--- config.mk ---
export PLATFORM = asap7
export DESIGN_NAME = afe_config_sequencer
export DESIGN_NICKNAME = d
export VERILOG_FILES = /design/src/rtl/afe_config_sequencer.sv
export SDC_FILE = /design/constraint.sdc
export NUM_CORES = 1
export LEC_CHECK = 0
export CAP_MARGIN = 5
export CORE_UTILIZATION = 40
export CORNER = BC
export DETAILED_ROUTE_END_ITERATION = 10
export DONT_BUFFER_PORTS = 1
export GPL_TIMING_DRIVEN = 0
export PLACE_DENSITY_LB_ADDON = 0.3
export SYNTH_ARGS = -nofsm -noshare
export SYNTH_HDL_FRONTEND = slang
export SYNTH_SLANG_ARGS = --single-unit
--- constraint.sdc ---
# times in ps, capacitances in fF
create_clock -name clk -period 240 [get_ports clk]
set_input_delay 36 -clock clk [delete_from_list [all_inputs] [get_ports clk]]
set_output_delay 36 -clock clk [all_outputs]
set_load 0.5 [all_outputs]
--- src/rtl/afe_config_sequencer.sv ---
// AFE configuration sequencer: walks the command ROM from address 0 and runs
// 3-wire serial register writes, delays and an end marker.
module afe_config_sequencer #(
   parameter int unsigned CLK_DIV    = 4,
   parameter int unsigned GAP_CYCLES = 8
) (
   input  logic        clk,
   input  logic        reset,
   input  logic        start,
   output logic [7:0]  rom_address,
   input  logic [23:0] rom_command,
   output logic        spi_sclk,
   output logic        spi_sen_n,
   output logic        spi_sdata,
   output logic        busy,
   output logic        done
);

   localparam int unsigned ADDR_W = 8;
   localparam int unsigned CMD_W  = 24;
   localparam int unsigned DIV_W  = 8;
   localparam int unsigned BIT_W  = 5;
   localparam int unsigned DLY_W  = 16;
   localparam int unsigned GAP_W  = (GAP_CYCLES > 1) ? $clog2(GAP_CYCLES) : 1;

   localparam logic [DIV_W-1:0]  DIV_LAST  = DIV_W'(CLK_DIV - 1);
   localparam logic [GAP_W-1:0]  GAP_LAST  = GAP_W'(GAP_CYCLES - 1);
   localparam logic [BIT_W-1:0]  BIT_FIRST = BIT_W'(CMD_W - 1);
   localparam logic [ADDR_W-1:0] ADDR_LAST = ADDR_W'(255);
   localparam logic [7:0]        OP_END    = 8'hFF;
   localparam logic [7:0]        OP_DELAY  = 8'hFE;

   localparam logic [3:0] S_IDLE   = 4'd0;
   localparam logic [3:0] S_FETCH  = 4'd1;
   localparam logic [3:0] S_WAIT   = 4'd2;
   localparam logic [3:0] S_DECODE = 4'd3;
   localparam logic [3:0] S_SHIFT  = 4'd4;
   localparam logic [3:0] S_HOLD   = 4'd5;
   localparam logic [3:0] S_GAP    = 4'd6;
   localparam logic [3:0] S_DELAY  = 4'd7;
   localparam logic [3:0] S_DONE   = 4'd8;

   logic [3:0]        state, state_d;
   logic [ADDR_W-1:0] addr_d;
   logic              sclk_d, sen_n_d, sdata_d, busy_d, done_d;
   logic [CMD_W-1:0]  shreg, shreg_d;
   logic [DIV_W-1:0]  div_cnt, div_d;
   logic [BIT_W-1:0]  bit_cnt, bit_d;
   logic [GAP_W-1:0]  gap_cnt, gap_d;
   logic [DLY_W-1:0]  dly_cnt, dly_d;
   logic              ready;
   logic              advance;

   // ready blocks a start sampled on the first edge after reset release
   always_ff @(posedge clk or posedge reset) begin
      if (reset) begin
         state       <= S_IDLE;
         rom_address <= '0;
         spi_sclk    <= 1'b0;
         spi_sen_n   <= 1'b1;
         spi_sdata   <= 1'b0;
         busy        <= 1'b0;
         done        <= 1'b0;
         shreg       <= '0;
         div_cnt     <= '0;
         bit_cnt     <= '0;
         gap_cnt     <= '0;
         dly_cnt     <= '0;
         ready       <= 1'b0;
      end else begin
         state       <= state_d;
         rom_address <= addr_d;
         spi_sclk    <= sclk_d;
         spi_sen_n   <= sen_n_d;
         spi_sdata   <= sdata_d;
         busy        <= busy_d;
         done        <= done_d;
         shreg       <= shreg_d;
         div_cnt     <= div_d;
         bit_cnt     <= bit_d;
         gap_cnt     <= gap_d;
         dly_cnt     <= dly_d;
         ready       <= 1'b1;
      end
   end

   // Next-state and next-output logic; every output is the registered copy.
   always_comb begin
      state_d = state;
      addr_d  = rom_address;
      sclk_d  = spi_sclk;
      sen_n_d = spi_sen_n;
      sdata_d = spi_sdata;
      busy_d  = busy;
      done_d  = done;
      shreg_d = shreg;
      div_d   = div_cnt;
      bit_d   = bit_cnt;
      gap_d   = gap_cnt;
      dly_d   = dly_cnt;
      advance = 1'b0;

      case (state)
         S_IDLE, S_DONE: begin
            if (start && ready) begin
               state_d = S_FETCH;
               addr_d  = '0;
               busy_d  = 1'b1;
               done_d  = 1'b0;
            end
         end
         S_FETCH: state_d = S_WAIT;
         S_WAIT:  state_d = S_DECODE;
         S_DECODE: begin
            shreg_d = rom_command;
            if (rom_command[23:16] == OP_END) begin
               state_d = S_DONE;
               busy_d  = 1'b0;
               done_d  = 1'b1;
            end else if (rom_command[23:16] == OP_DELAY) begin
               if (rom_command[15:0] == '0) begin
                  advance = 1'b1;
               end else begin
                  dly_d   = rom_command[15:0];
                  state_d = S_DELAY;
               end
            end else begin
               state_d = S_SHIFT;
               sen_n_d = 1'b0;
               sclk_d  = 1'b0;
               sdata_d = rom_command[CMD_W-1];
               div_d   = '0;
               bit_d   = BIT_FIRST;
            end
         end
         // Low half then high half of each bit; data moves on the falling edge
         S_SHIFT: begin
            if (div_cnt == DIV_LAST) begin
               div_d = '0;
               if (!spi_sclk) begin
                  sclk_d = 1'b1;
               end else begin
                  sclk_d = 1'b0;
                  if (bit_cnt == '0) begin
                     state_d = S_HOLD;
                  end else begin
                     bit_d   = bit_cnt - BIT_W'(1);
                     sdata_d = shreg[CMD_W-2];
                     shreg_d = {shreg[CMD_W-2:0], 1'b0};
                  end
               end
            end else begin
               div_d = div_cnt + DIV_W'(1);
            end
         end
         S_HOLD: begin
            if (div_cnt == DIV_LAST) begin
               state_d = S_GAP;
               sen_n_d = 1'b1;
               sdata_d = 1'b0;
               gap_d   = '0;
            end else begin
               div_d = div_cnt + DIV_W'(1);
            end
         end
         S_GAP: begin
            if (gap_cnt == GAP_LAST) advance = 1'b1;
            else                     gap_d   = gap_cnt + GAP_W'(1);
         end
         S_DELAY: begin
            if (dly_cnt == DLY_W'(1)) advance = 1'b1;
            else                      dly_d   = dly_cnt - DLY_W'(1);
         end
         default: state_d = S_IDLE;
      endcase

      // Step to the next command, stopping after the last ROM address
      if (advance) begin
         if (rom_address == ADDR_LAST) begin
            state_d = S_DONE;
            busy_d  = 1'b0;
            done_d  = 1'b1;
         end else begin
            addr_d  = rom_address + ADDR_W'(1);
            state_d = S_FETCH;
         end
      end
   end

endmodule

Word-level counts from Yosys, hierarchy flattened
Cells that the tools add are included.
{"block": "classes", "n_addsub": 5, "eq_ne": 32, "mux": 68, "reduce_logical": 20}
{"cell": "two-way mux 23 bit", "count": 3}
{"cell": "two-way mux 16 bit", "count": 4}
{"cell": "two-way mux 8 bit", "count": 8}
{"cell": "case mux 23 bit (2 select lines)", "count": 1}
{"cell": "two-way mux 4 bit", "count": 10}
{"cell": "case mux 16 bit (2 select lines)", "count": 1}
{"cell": "case mux 4 bit (7 select lines)", "count": 1}
{"cell": "two-way mux 5 bit", "count": 5}
{"cell": "== test 8 bit (second input constant)", "count": 3}
{"cell": "two-way mux 1 bit", "count": 24}
{"cell": "case mux 8 bit (3 select lines)", "count": 1}
{"cell": "inequality test 2 bit (second input constant)", "count": 11}
{"cell": "adder 8 x 1 -> 8 bit (second input constant)", "count": 2}
{"cell": "== test 16 x 1 -> 1 bit (second input constant)", "count": 1}
{"cell": "== test 4 x 3 -> 1 bit (second input constant)", "count": 4}
{"cell": "zero test 16 bit", "count": 1}
{"cell": "AND reduction 4 bit", "count": 4}
{"cell": "subtractor 16 x 1 -> 16 bit (second input constant)", "count": 1}
{"cell": "inequality test 3 bit (second input constant)", "count": 5}
{"cell": "AND reduction 7 bit", "count": 2}
{"cell": "case mux 5 bit (2 select lines)", "count": 1}
{"cell": "== test 4 x 2 -> 1 bit (second input constant)", "count": 2}
{"cell": "== test 8 x 2 -> 1 bit (second input constant)", "count": 1}
{"cell": "case mux 1 bit (2 select lines)", "count": 4}
{"cell": "19 further kinds", "count": 25}
{"block": "word_totals", "regBits": 73, "out_inout_bits": 13}

Longest topological paths before layout
Gate-level depths: netlist of run 1.
{"block": "logic_depth", "depth_word": 7, "ltp_mapped": 9, "mapped_depth_nobuf": 6}

Worst setup path before layout of run 1
No wires, ideal clock.
{"block": "synth_path", "path_type": "reg-to-reg", "from": "register state[1]", "to": "register state[3]", "arrival_ps": 213.9, "slack_ps": 11.4, "path_stages_with_launch": 7, "synth_period_minus_slack_ps": 228.6, "path_cell_list": "DFFASRHQNx1 > BUFx3 > OR4x1 > OR5x2 > NAND3x2 > AO32x1 > AO21x2"}
{"block": "synth_between", "elab_chain_cells": 4, "elab_cells_between_ends": 22, "cone_classes": "15 x eq/ne; 3 x mux; 4 x reduce/logical"}
{"element": "from (decl)", "line": "43", "rtl": "logic [3:0] state, state_d;"}
{"element": "from (signal assigned)", "line": "71", "rtl": "state <= state_d;"}
{"element": "== test 4 x 3 -> 1 bit, or another cell as far along", "line": "103", "rtl": "case (state)"}
{"element": "case mux 1 bit (3 select lines), or another cell as far along", "line": "103"}
{"element": "inequality test 5 bit (no source line), or another cell as far along"}
{"element": "AND reduction 7 bit (no source line) / two-way mux 4 bit (equally long branches)"}
Several ways; a longest one is shown, not always the timed one.
A chain may end at the register's enable or synchronous reset.

Final worst setup path of run 1
{"block": "layout_path", "from": "register dly_cnt[4]", "to": "register rom_address[4]"}
{"block": "layout_between", "elab_chain_cells": 4}
{"element": "from (decl)", "line": "50", "rtl": "logic [DLY_W-1:0] dly_cnt, dly_d;"}
{"element": "from (signal assigned)", "line": "82", "rtl": "dly_cnt <= dly_d;"}
{"element": "== test 16 x 1 -> 1 bit", "line": "171", "rtl": "if (dly_cnt == DLY_W'(1)) advance = 1'b1;"}
{"element": "two-way mux 1 bit", "line": "171"}
{"element": "case mux 1 bit (3 select lines)", "line": "103"}
{"element": "two-way mux 8 bit", "line": "178", "rtl": "if (advance) begin"}
{"element": "via addr_d[4]", "line": "44", "rtl": "logic [ADDR_W-1:0] addr_d;"}
{"element": "to (signal assigned)", "line": "72", "rtl": "rom_address <= addr_d;"}
{"element": "to (decl)", "line": "10", "rtl": "output logic [7:0] rom_address,"}
The timed path passes the listed nets, and every way through them passes these cells.

==> results of run 1 <==
[stage by stage]
step                      utilization  instances
after floorplan                     -        515
after CTS                       0.470        644
after global routing            0.480        660
after global placement          0.445        607
after detailed placement        0.449        609
final                           0.480        660
[timing repair]
item                                    4_1_cts  5_1_grt
hold buffers                                 17        9
hold endpoints to repair                     33       10
setup buffers                                 2        6
cloned                                        0        1
endpoints found under the setup margin       19       35
resized for setup                             2       11
pin swaps                                     3        2
[flip-flops by register name (all words and copies together) (netlist names)]
name         cells
spi_sclk         1
state            4
busy             1
spi_sdata        1
rom_address      8
dly_cnt         16
gap_cnt          3
ready            1
bit_cnt          5
done             1
shreg           23
div_cnt          8
spi_sen_n        1
[routing by layer]
| layer | vias to the layer above | GRT usage | part of all wire |
|---|---|---|---|
| M1 | 1770 | - | - |
| M2 | 2711 | 0.182 | 0.37 |
| M3 | 290 | 0.161 | 0.51 |
| M4 | 47 | 0.0200 | 0.082 |
| M5 | 0 | 0.0290 | 0.038 |
| M6 | 0 | 0 | 0 |
| M7 | - | 0 | 0 |
[area by class of cell]
| type | instances | area share |
|---|---|---|
| Multi-Input combinational cell | 301 | 0.427 |
| Sequential cell | 73 | 0.370 |
| Timing Repair Buffer | 37 | 0.0451 |
| Tie cell | 74 | 0.0433 |
| Tap cell | 92 | 0.0359 |
| Buffer | 27 | 0.0320 |
| Inverter | 40 | 0.0244 |
| Clock buffer | 11 | 0.0164 |
| Clock inverter | 5 | 0.00605 |
[worst max-delay path, delay by kind of cell, from the launching register on]
kind / cells / cell delay [ps]
AO/OA/AOI/OAI: 1 / 32
buffers and inverters: 1 / 17
flip-flops: 1 / 54
AND/OR/NAND/NOR: 5 / 122
[Yosys cell counts, types with 2 or more instances]
| cell | n |
|---|---|
| NOR2x1 | 8 |
| OR3x1 | 14 |
| BUFx3 | 6 |
| BUFx6f | 2 |
| AO32x1 | 8 |
| OA21x2 | 23 |
| NAND3x1 | 3 |
| OR4x1 | 8 |
| OAI22x1 | 7 |
| AO221x1 | 3 |
| AOI21x1 | 32 |
| INVx2 | 2 |
| AO33x2 | 2 |
| AND3x1 | 21 |
| DFFASRHQNx1 | 73 |
| INVx1 | 37 |
| AND4x1 | 11 |
| OA211x2 | 32 |
| AO22x1 | 4 |
| AND2x2 | 11 |
| OAI21x1 | 13 |
| AO21x1 | 30 |
| AOI22x1 | 4 |
| AO21x2 | 3 |
| OR2x2 | 9 |
| AND5x1 | 2 |
| OR5x1 | 5 |
| BUFx2 | 19 |
| NAND2x1 | 41 |
[placed cells by master, fill, tap and decap left out, types with 8 or more instances in the layout]
cell type	Yosys	final
AND2x2	11	9
AND3x1	21	21
AND4x1	11	10
AO21x1	30	29
AO32x1	8	8
AOI21x1	32	32
BUFx2	19	42
BUFx3	6	16
BUFx4	0	9
DFFASRHQNx1	73	73
INVx1	37	36
NAND2x1	41	40
NOR2x1	8	8
OA211x2	32	32
OA21x2	23	23
OAI21x1	13	13
OR2x2	9	9
OR3x1	14	13
OR4x1	8	8
TIEHIx1	1	74
[worst paths after layout]
check | startpoint | to | slack, ps | cells past startpoint
setup / recovery | dly_cnt[4] | rom_address[4] | 6 | 7
hold / removal | reset | rom_address[7] | 1 | 2
setup reg to reg | dly_cnt[4] | rom_address[4] | 6 | 7
hold reg to reg | shreg[21] | shreg[21] | 39 | 1
max in group asynchronous | reset | spi_sen_n | 177 | 3
min in group clk | rom_command[9] | shreg[9] | 2 | 3
[power by group]
part	switching [mW]	internal (mW)	total [mW]
logic	0.635	0.567	1.20
registers	0.165	0.673	0.838
clock network	0.180	0.137	0.317
[cell families after synthesis]
kind of cell / count (synthesis)
compound gates: 163
xor+xnor: 1
flops: 73
simple gates: 136
buf+inv: 67
other cells: 1
fa+ha+maj: 1
==> key figures, run 1 <==
Route
  – Drt wl/cell: 2.06 um
  – Drt total wl: approximately 1400 um
  – Iter 0 DRT Violations: ~120
  – DR WL M3: 689 um
  – Vias: 4818
  – First-pass iteration count of the detailed router: 4
  – Vias per inst: 7.30
  – Drc violations: 0
  – Wire length on M4: 111 um
  – M2 Wirelength: 504 um
  – Post-route ant nets: 0

Die
  – Die width: 14.6 um
  – FP Rows: 46
  – Chip height: roughly 15 um
  – DIE AREA: 213 um^2
  – IO Count: 40
  – Initial Utilization: 0.407
  – Core ar.: 156 um^2

Layout
  – Multi-input logic area: around 32 um^2
  – Register area: 27.7 um^2
  – Filler cell count: 782
  – Cell area after layout: 74.7 um^2
  – Fraction of layout cells with a size suffix above 1: 0.306
  – Area delta synth->final: 17.9%
  – Final nets: 590
  – # diodes: 0

Timing
  – WHS: 1.32 ps
  – RSZ-0062 raised after global routing: yes
  – Setup ws final: 5.58 ps
  – Final Max Slew Viols: 0
  – # setup viols final: 0
  – Clock Skews: 3.35 ps
  – Total negative slack: 0 ps
  – Tmin final: roughly 230 ps
  – Least-Margin Pin Slew: 82.5 ps
  – Final period util: 0.977
  – Final Hold Vio Count: 0
  – Fmax: about 4300 MHz
  – Relative slew slack: 0.742

Setup path
  – Startpoint types: register
  – Slowest cell on crit path: DFFASRHQNx1
  – Crit end category: register
  – Data required, critical path: 283 ps
  – Slowest cell delay on critical path: 54 ps
  – CP Cell Sequence: AND4x2 -> NAND2x1 -> OR5x2 -> NAND3x2 -> BUFx6f -> NAND2x2 -> AO33x2
  – Worst EP arrival: approximately 280 ps
  – Crit path kind: register to register
  – Max FO, Critical Path: 8

CTS
  – Num Clock Sinks: 73
  – Worst-Skew Late Latency: approximately 48 ps
  – Clock slew at reported path FFs: ~18 ps
  – Clock Path Buffers: 2
  – H-tree Lvls: 3
  – Root buf cell: BUFx4
  – CTS tree: built
  – CTS Buf Count: 9

Power
  – Final Total Pwr: 2.36 mW
  – Leakage: between 30 and 40 nW
  – Power per Cell Area: 31600 nW/um^2
  – Max VDD drop: 0.00569 V

Synth
  – XOR/XNOR Fraction of Synth Area: 0.00253
  – Largest family of logic cells by synthesized area: compound AO/OA/AOI/OAI gates
  – Synth Cell Area: 63.4 um^2
  – Yosys top cell by area: DFFASRHQNx1
  – Post-synthesis sequential area ratio: 0.437
  – Post-synth cell types: 38
  – Syn avg cell area: ~0.14 um^2
  – Ys Warns: 1
  – Post-synth top flop: DFFASRHQNx1
  – Synth area leaders: DFFASRHQNx1 (44%), AOI21x1 (5.9%), OA211x2 (5.9%), NAND2x1 (5.7%), AO21x1 (4.1%)
  – Area share of the largest cell type after synthesis: 0.437
  – Register bit total from synthesis: 73
  – Asr flop ratio synth: 1.00
  – Post-synthesis simple-gate area fraction: 0.204
  – Compound-Gate Fraction of Synth Area: 0.291
  – Adder-Cell Fraction of Synth Area: 0.00207
  – Post-Synthesis Cells: 442

Outcome
  – Outcome: finished clean

Place
  – DP HPWL: 985 um
  – Port Buf Inserts: 0
  – Place WS: -4.40 ps
  – GPL Wtd Cong: 0.528
  – Post-DP Area: 69.9 um^2

Flow run
  – Max-cap violations: 0

Global routing
  – First-pass GRT wire length: 2200 um
  – Total track usage: 0.0802
  – Grt ovf: 0
  – Largest net degree at the start of global routing: 33
  – Number of global-route vias before repair: between 4000 and 5000

Hold path
  – Worst Hold Class: primary input to async pin
No activity file was read; power rests on OpenSTA's default activity.
==> inputs of run 2 (changes only) <==
- HOLD_SLACK_MARGIN: not set -> 2.0
- MAX_ROUTING_LAYER: not set -> M5
==> key figures, run 2 (synthesis results as in run 1) <==
Setup path
  – Max FO, Critical Path: 10 (+2)
  – Crit path kind: register to register
  – Setup crit start: state[2]
  – Startpoint types: register
  – R2r setup slk: 6 ps (about the same)
  – Worst EP arrival: 277 ps (about the same)
  – Worst reg2reg startpoint: state[2]
  – Data required, critical path: 283 ps (about the same)
  – R2R Path End: rom_address[5]
  – Worst setup endpoint: rom_address[5]
  – FF-to-FF path depth: 8 (+1)
  – Crit end category: register

Place
  – Port Buf Inserts: 0 (unchanged)
  – Place WS: -4.46 ps (-0.0594 ps)
  – GPL Wtd Cong: 0.572 (+8.2%)
  – Placed Cells: 609 (unchanged)
  – DP HPWL: 985 um (unchanged)

Route
  – M2 Wirelength: 517 um (+2.6%)
  – Wire length on M4: 109 um (-1.8%)
  – Drt total wl: 1390 um (+2.4%)
  – Vias per inst: 7.33 (+0.46%)
  – Vias: 4862 (+0.91%)
  – DR WL M3: 707 um (+2.6%)
  – Iter 0 DRT Violations: 160 (+32%)
  – Drc violations: 0 (unchanged)
  – Drt wl/cell: 2.10 um (+1.9%)
  – First-pass iteration count of the detailed router: 4 (unchanged)
  – Post-route ant nets: 0 (unchanged)

Global routing
  – Number of global-route vias before repair: 4413 (+1.0%)
  – Total track usage: 0.106 (+0.0259)
  – Grt ovf: 0 (unchanged)
  – Largest net degree at the start of global routing: 33 (unchanged)
  – First-pass GRT wire length: 2240 um (+1.6%)

Layout
  – Biggest regs: shreg (23), dly_cnt (16)
  – Most frequent cells in the layout: TIEHIx1 (74), DFFASRHQNx1 (73), BUFx2 (48)
  – Final cell count without fillers: 663 (+0.45%)
  – Final nets: 593 (+0.51%)
  – Most common cell after layout, fill and taps aside: TIEHIx1
  – Area delta synth->final: 18.1%
  – Max reg flops: 23 (unchanged)
  – Largest Register: shreg
  – # diodes: 0 (unchanged)
  – Fraction of layout cells with a size suffix above 1: 0.310 (+0.00364)

Timing
  – Clock Skews: 4.21 ps (+0.868 ps)
  – # setup viols final: 0 (unchanged)
  – Least-Margin Pin Slew: 78.8 ps (-3.68 ps)
  – Final period util: 0.976 (about the same)
  – Setup ws final: 5.64 ps (+0.0668 ps)
  – Relative slew slack: 0.754 (+0.0115)
  – Total negative slack: 0 ps (unchanged)
  – Final Max Slew Viols: 0 (unchanged)
  – Fmax: 4270 MHz (about the same)
  – Final Hold Vio Count: 0 (unchanged)
  – Tmin final: 234 ps (-0.0668 ps)

Die
  – DIE AREA: 213 um^2 (unchanged)
  – Chip height: 14.6 um (unchanged)
  – IO Count: 40 (unchanged)
  – FP Rows: 46 (unchanged)
  – Initial Utilization: 0.407 (unchanged)
  – Core ar.: 156 um^2 (unchanged)
  – Die width: 14.6 um (unchanged)

Power
  – Switching power: 985 uW (+0.50%)
  – Power per Cell Area: 31500 nW/um^2 (-0.21%)
  – Sw Ratio: 0.418 (+0.00229)
  – Internal Pwr Total: 1.37 mW (-0.44%)
  – Combinational share of power: 0.510 (about the same)
  – Max VDD drop: 0.00568 V (-0.19%)
  – Clock Power Share: 0.135 (about the same)
  – Part of the power in registers: 0.355 (about the same)
  – Leakage: 38.4 nW (-0.15%)

CTS
  – Num Clock Sinks: 73 (unchanged)
  – CTS tree: built
  – Clock Path Buffers: 2 (unchanged)
  – Clock slew at reported path FFs: 20 ps (+2 ps)
  – H-tree Lvls: 3 (unchanged)
  – Worst-Skew Late Latency: 49 ps (about the same)
  – Root buf cell: BUFx4
  – CTS Buf Count: 9 (unchanged)

Hold path
  – Worst Hold Class: primary input to register

Outcome
  – Outcome: finished clean

Flow run
  – Max-cap violations: 0 (unchanged)
-- run 2: through the flow --
step	hold slack (ps)	utilization	area (um^2)	power (mW)
2_1_floorplan	37.0	-	66.6	1.86
3_3_place_gp	38.0	0.445	69.3	1.97
3_5_place_dp	38.3	0.449	69.9	1.99
4_1_cts	2.06	0.475	73.9	2.33
5_1_grt	2.22	0.481	74.8	2.44
6_report	4.70	0.481	74.8	2.36
-- run 2: final cells by class --
cell class,count,area [um^2]
clock buffer,11,1.22
multi-input combinational,301,31.9
timing repair buffer,40,3.56
tie,74,3.24
inverter,40,1.82
fill,776,80.8
tap,92,2.68
clock inverter,5,0.452
buffer,27,2.32
sequential,73,27.7
-- run 2: how the worst min path moves through the flow --
stage / startpoint / depth (start not counted) / end / slack (ps)
global placement: shreg[5] / 1 / shreg[5] / 38
global route: rom_command[12] / 3 / dly_cnt[12] / 2
detailed placement: rom_command[7] / 2 / dly_cnt[7] / 38
CTS: rom_command[2] / 3 / shreg[2] / 2
floorplan: rom_command[4] / 2 / dly_cnt[4] / 37
finish: rom_command[14] / 3 / shreg[14] / 5
-- run 2: power groups by stage --
stage,combinational (mW),clock (mW),sequential (mW)
after detailed placement,1.14,0,0.849
after CTS,1.17,0.321,0.836
after floorplan,1.03,0,0.832
final,1.20,0.317,0.836
after global placement,1.12,0,0.849
after global routing,1.26,0.335,0.848
-- run 2: metal layers --
| metal | up-vias | track usage | part of all wire |
|---|---|---|---|
| M3 | 278 | 0.165 | 0.51 |
| M2 | 2761 | 0.184 | 0.37 |
| M7 | - | - | 0 |
| M4 | 47 | 0.0189 | 0.078 |
| M1 | 1776 | - | - |
| M6 | 0 | - | 0 |
| M5 | 0 | 0.0290 | 0.039 |
-- run 2: what timing repair did --
action | in CTS | in global routing
cloned | 0 | 1
setup buffers | 2 | 4
endpoints found under the hold margin | 50 | 3
hold buffers | 28 | 3
endpoints found under the setup margin | 19 | 34
resized for setup | 3 | 8
pin swaps | 3 | 2
-- run 2: worst max-delay path: stages, from the launching register on --
cell and delay (ps):
DFFASRHQNx1 41, BUFx3 20, INVx2 13, OR4x1 31, OR5x1 44, NAND3x2 17, BUFx6f 17, NAND2x2 10
AO33x2 32
==> inputs of run 3 (changes only) <==
- GPL_TIMING_DRIVEN: 0 -> not set
==> key figures, run 3 (synthesis results as in run 1) <==
CTS
  – Num Clock Sinks: 73 (unchanged)
  – Clock Path Buffers: 2 (unchanged)
  – Root buf cell: BUFx4
  – Worst-Skew Late Latency: 48 ps (about the same)
  – Clock slew at reported path FFs: 20 ps (about the same)
  – H-tree Lvls: 3 (unchanged)
  – CTS Buf Count: 9 (unchanged)
  – CTS tree: built

Timing
  – Clock Skews: 3.42 ps (-0.796 ps)
  – Relative slew slack: 0.762 (+0.00874)
  – Fmax: 4300 MHz (+0.83%)
  – # setup viols final: 0 (unchanged)
  – Least-Margin Pin Slew: 76.0 ps (-2.80 ps)
  – RSZ-0062 raised after global routing: no
  – Final Max Slew Viols: 0 (unchanged)
  – Setup ws final: 7.58 ps (+1.94 ps)
  – Tmin final: 232 ps (-1.94 ps)
  – Total negative slack: 0 ps (unchanged)
  – Final Hold Vio Count: 0 (unchanged)
  – Final period util: 0.968 (-0.00808)
  – WHS: 4.07 ps (-0.635 ps)

Layout
  – Filler cell count: 813 (+4.8%)
  – Final nets: 596 (+0.51%)
  – Area delta synth->final: 18.3%
  – Max reg flops: 23 (unchanged)
  – Post-layout util: 0.482 (+0.00103)
  – Largest Register: shreg
  – Fraction of layout cells with a size suffix above 1: 0.312 (+0.00186)
  – Register area: 27.7 um^2 (unchanged)
  – Most common cell after layout, fill and taps aside: TIEHIx1
  – Multi-input logic area: 31.9 um^2 (about the same)
  – Most frequent cells in the layout: TIEHIx1 (74), DFFASRHQNx1 (73), NAND2x1 (40)
  – Biggest regs: shreg (23), dly_cnt (16)
  – # diodes: 0 (unchanged)
  – Cell area after layout: 75.0 um^2 (+0.21%)

Place
  – Place WS: 5.11 ps (+9.57 ps)
  – Port Buf Inserts: 0 (unchanged)
  – DP HPWL: 957 um (-2.8%)
  – GPL Wtd Cong: 0.588 (+2.8%)
  – Post-DP Area: 70.3 um^2 (+0.56%)

Power
  – Leakage: 38.9 nW (+1.1%)
  – Sw Ratio: 0.413 (-0.00530)
  – Combinational share of power: 0.513 (+0.003)
  – Max VDD drop: 0.00598 V (+5.3%)
  – Switching power: 982 uW (-0.23%)
  – Internal Pwr Total: 1.40 mW (+2.0%)
  – Clock Power Share: 0.139 (+0.004)
  – Part of the power in registers: 0.348 (-0.007)
  – Power per Cell Area: 31800 nW/um^2 (+0.84%)

Global routing
  – First-pass GRT wire length: 2180 um (-2.7%)
  – Number of global-route vias before repair: 4382 (-0.70%)
  – Grt ovf: 0 (unchanged)
  – Total track usage: 0.104 (-0.00211)
  – Largest net degree at the start of global routing: 42 (+27%)

Setup path
  – Data required, critical path: 275 ps (-9 ps)
  – Crit path kind: register to register
  – Crit end category: register
  – Worst EP arrival: 267 ps (-11 ps)
  – Max FO, Critical Path: 9 (-1)
  – Startpoint types: register

Hold path
  – Worst Hold Class: primary input to register

Die
  – Die width: 14.6 um (unchanged)
  – DIE AREA: 213 um^2 (unchanged)
  – Core ar.: 156 um^2 (unchanged)
  – Initial Utilization: 0.407 (unchanged)
  – IO Count: 40 (unchanged)
  – FP Rows: 46 (unchanged)
  – Chip height: 14.6 um (unchanged)

Route
  – First-pass iteration count of the detailed router: 4 (unchanged)
  – Drc violations: 0 (unchanged)
  – Post-route ant nets: 0 (unchanged)
  – Drt total wl: 1380 um (-0.36%)
  – Vias per inst: 7.27 (-0.82%)
  – Vias: 4844 (-0.37%)
  – Iter 0 DRT Violations: 141 (-12%)
  – Drt wl/cell: 2.08 um (-0.81%)

Flow run
  – Max-cap violations: 0 (unchanged)

Outcome
  – Outcome: finished clean
[run 3: changes by cell type in the layout (fill, tap and decap cells not counted), sizes merged]
cell / previous run / this run
OA21: 23 / 24
BUF: 78 / 80
[run 3: path summary, 6_finish.rpt]
kind                       slack, ps              to             from  depth (start not counted)
hold / removal                     4     dly_cnt[12]  rom_command[12]                          3
max in group asynchronous        159      bit_cnt[3]            reset                          4
min in group asynchronous         15  rom_address[4]            reset                          3
hold reg to reg                   39       shreg[14]        shreg[14]                          1
setup / recovery                   8     dly_cnt[14]         state[1]                          7
setup reg to reg                   8     dly_cnt[14]         state[1]                          7
[run 3: critical path, cell delays in order, from the launching register on]
cell	delay (ps)
DFFASRHQNx1	54
BUFx6f	20
INVx1	14
AND4x1	17
OA211x2	34
AO32x1	36
OA211x2	33
AOI21x1	9
[run 3: routing by layer]
| metal | global-route usage | wire length, um | up-vias | share of wire |
|---|---|---|---|---|
| M7 | - | 0 | - | 0 |
| M6 | - | 0 | 0 | 0 |
| M5 | 0.0226 | 44 | 0 | 0.032 |
| M4 | 0.0206 | 129 | 49 | 0.093 |
| M3 | 0.168 | 724 | 303 | 0.52 |
| M2 | 0.177 | 485 | 2708 | 0.35 |
| M1 | - | - | 1784 | - |
[run 3: power by group through the flow]
stage | logic, mW | registers, mW | clock network [mW]
floorplan | 1.03 | 0.832 | 0
CTS | 1.19 | 0.831 | 0.335
global route | 1.27 | 0.839 | 0.349
global placement | 1.16 | 0.841 | 0
detailed placement | 1.18 | 0.843 | 0
finish | 1.22 | 0.830 | 0.330
[run 3: final cells by class]
class	count	area share
tie	74	0.0432
tap	92	0.0358
clock inverter	5	0.00603
timing repair buffer	69	0.0787
multi-input combinational	302	0.425
clock buffer	11	0.0177
sequential	73	0.369
inverter	40	0.0243
[run 3: stage by stage]
stage | total power, mW | instances
6_report | 2.38 | 666
3_3_place_gp | 2.00 | 613
5_1_grt | 2.46 | 666
4_1_cts | 2.36 | 653
3_5_place_dp | 2.02 | 613
2_1_floorplan | 1.86 | 515
[run 3: what timing repair did]
action | in CTS | in global routing
setup buffers | 0 | 3
hold endpoints to repair | 55 | 16
hold buffers | 24 | 9
endpoints found under the setup margin | 0 | 35
resized for setup | 0 | 4
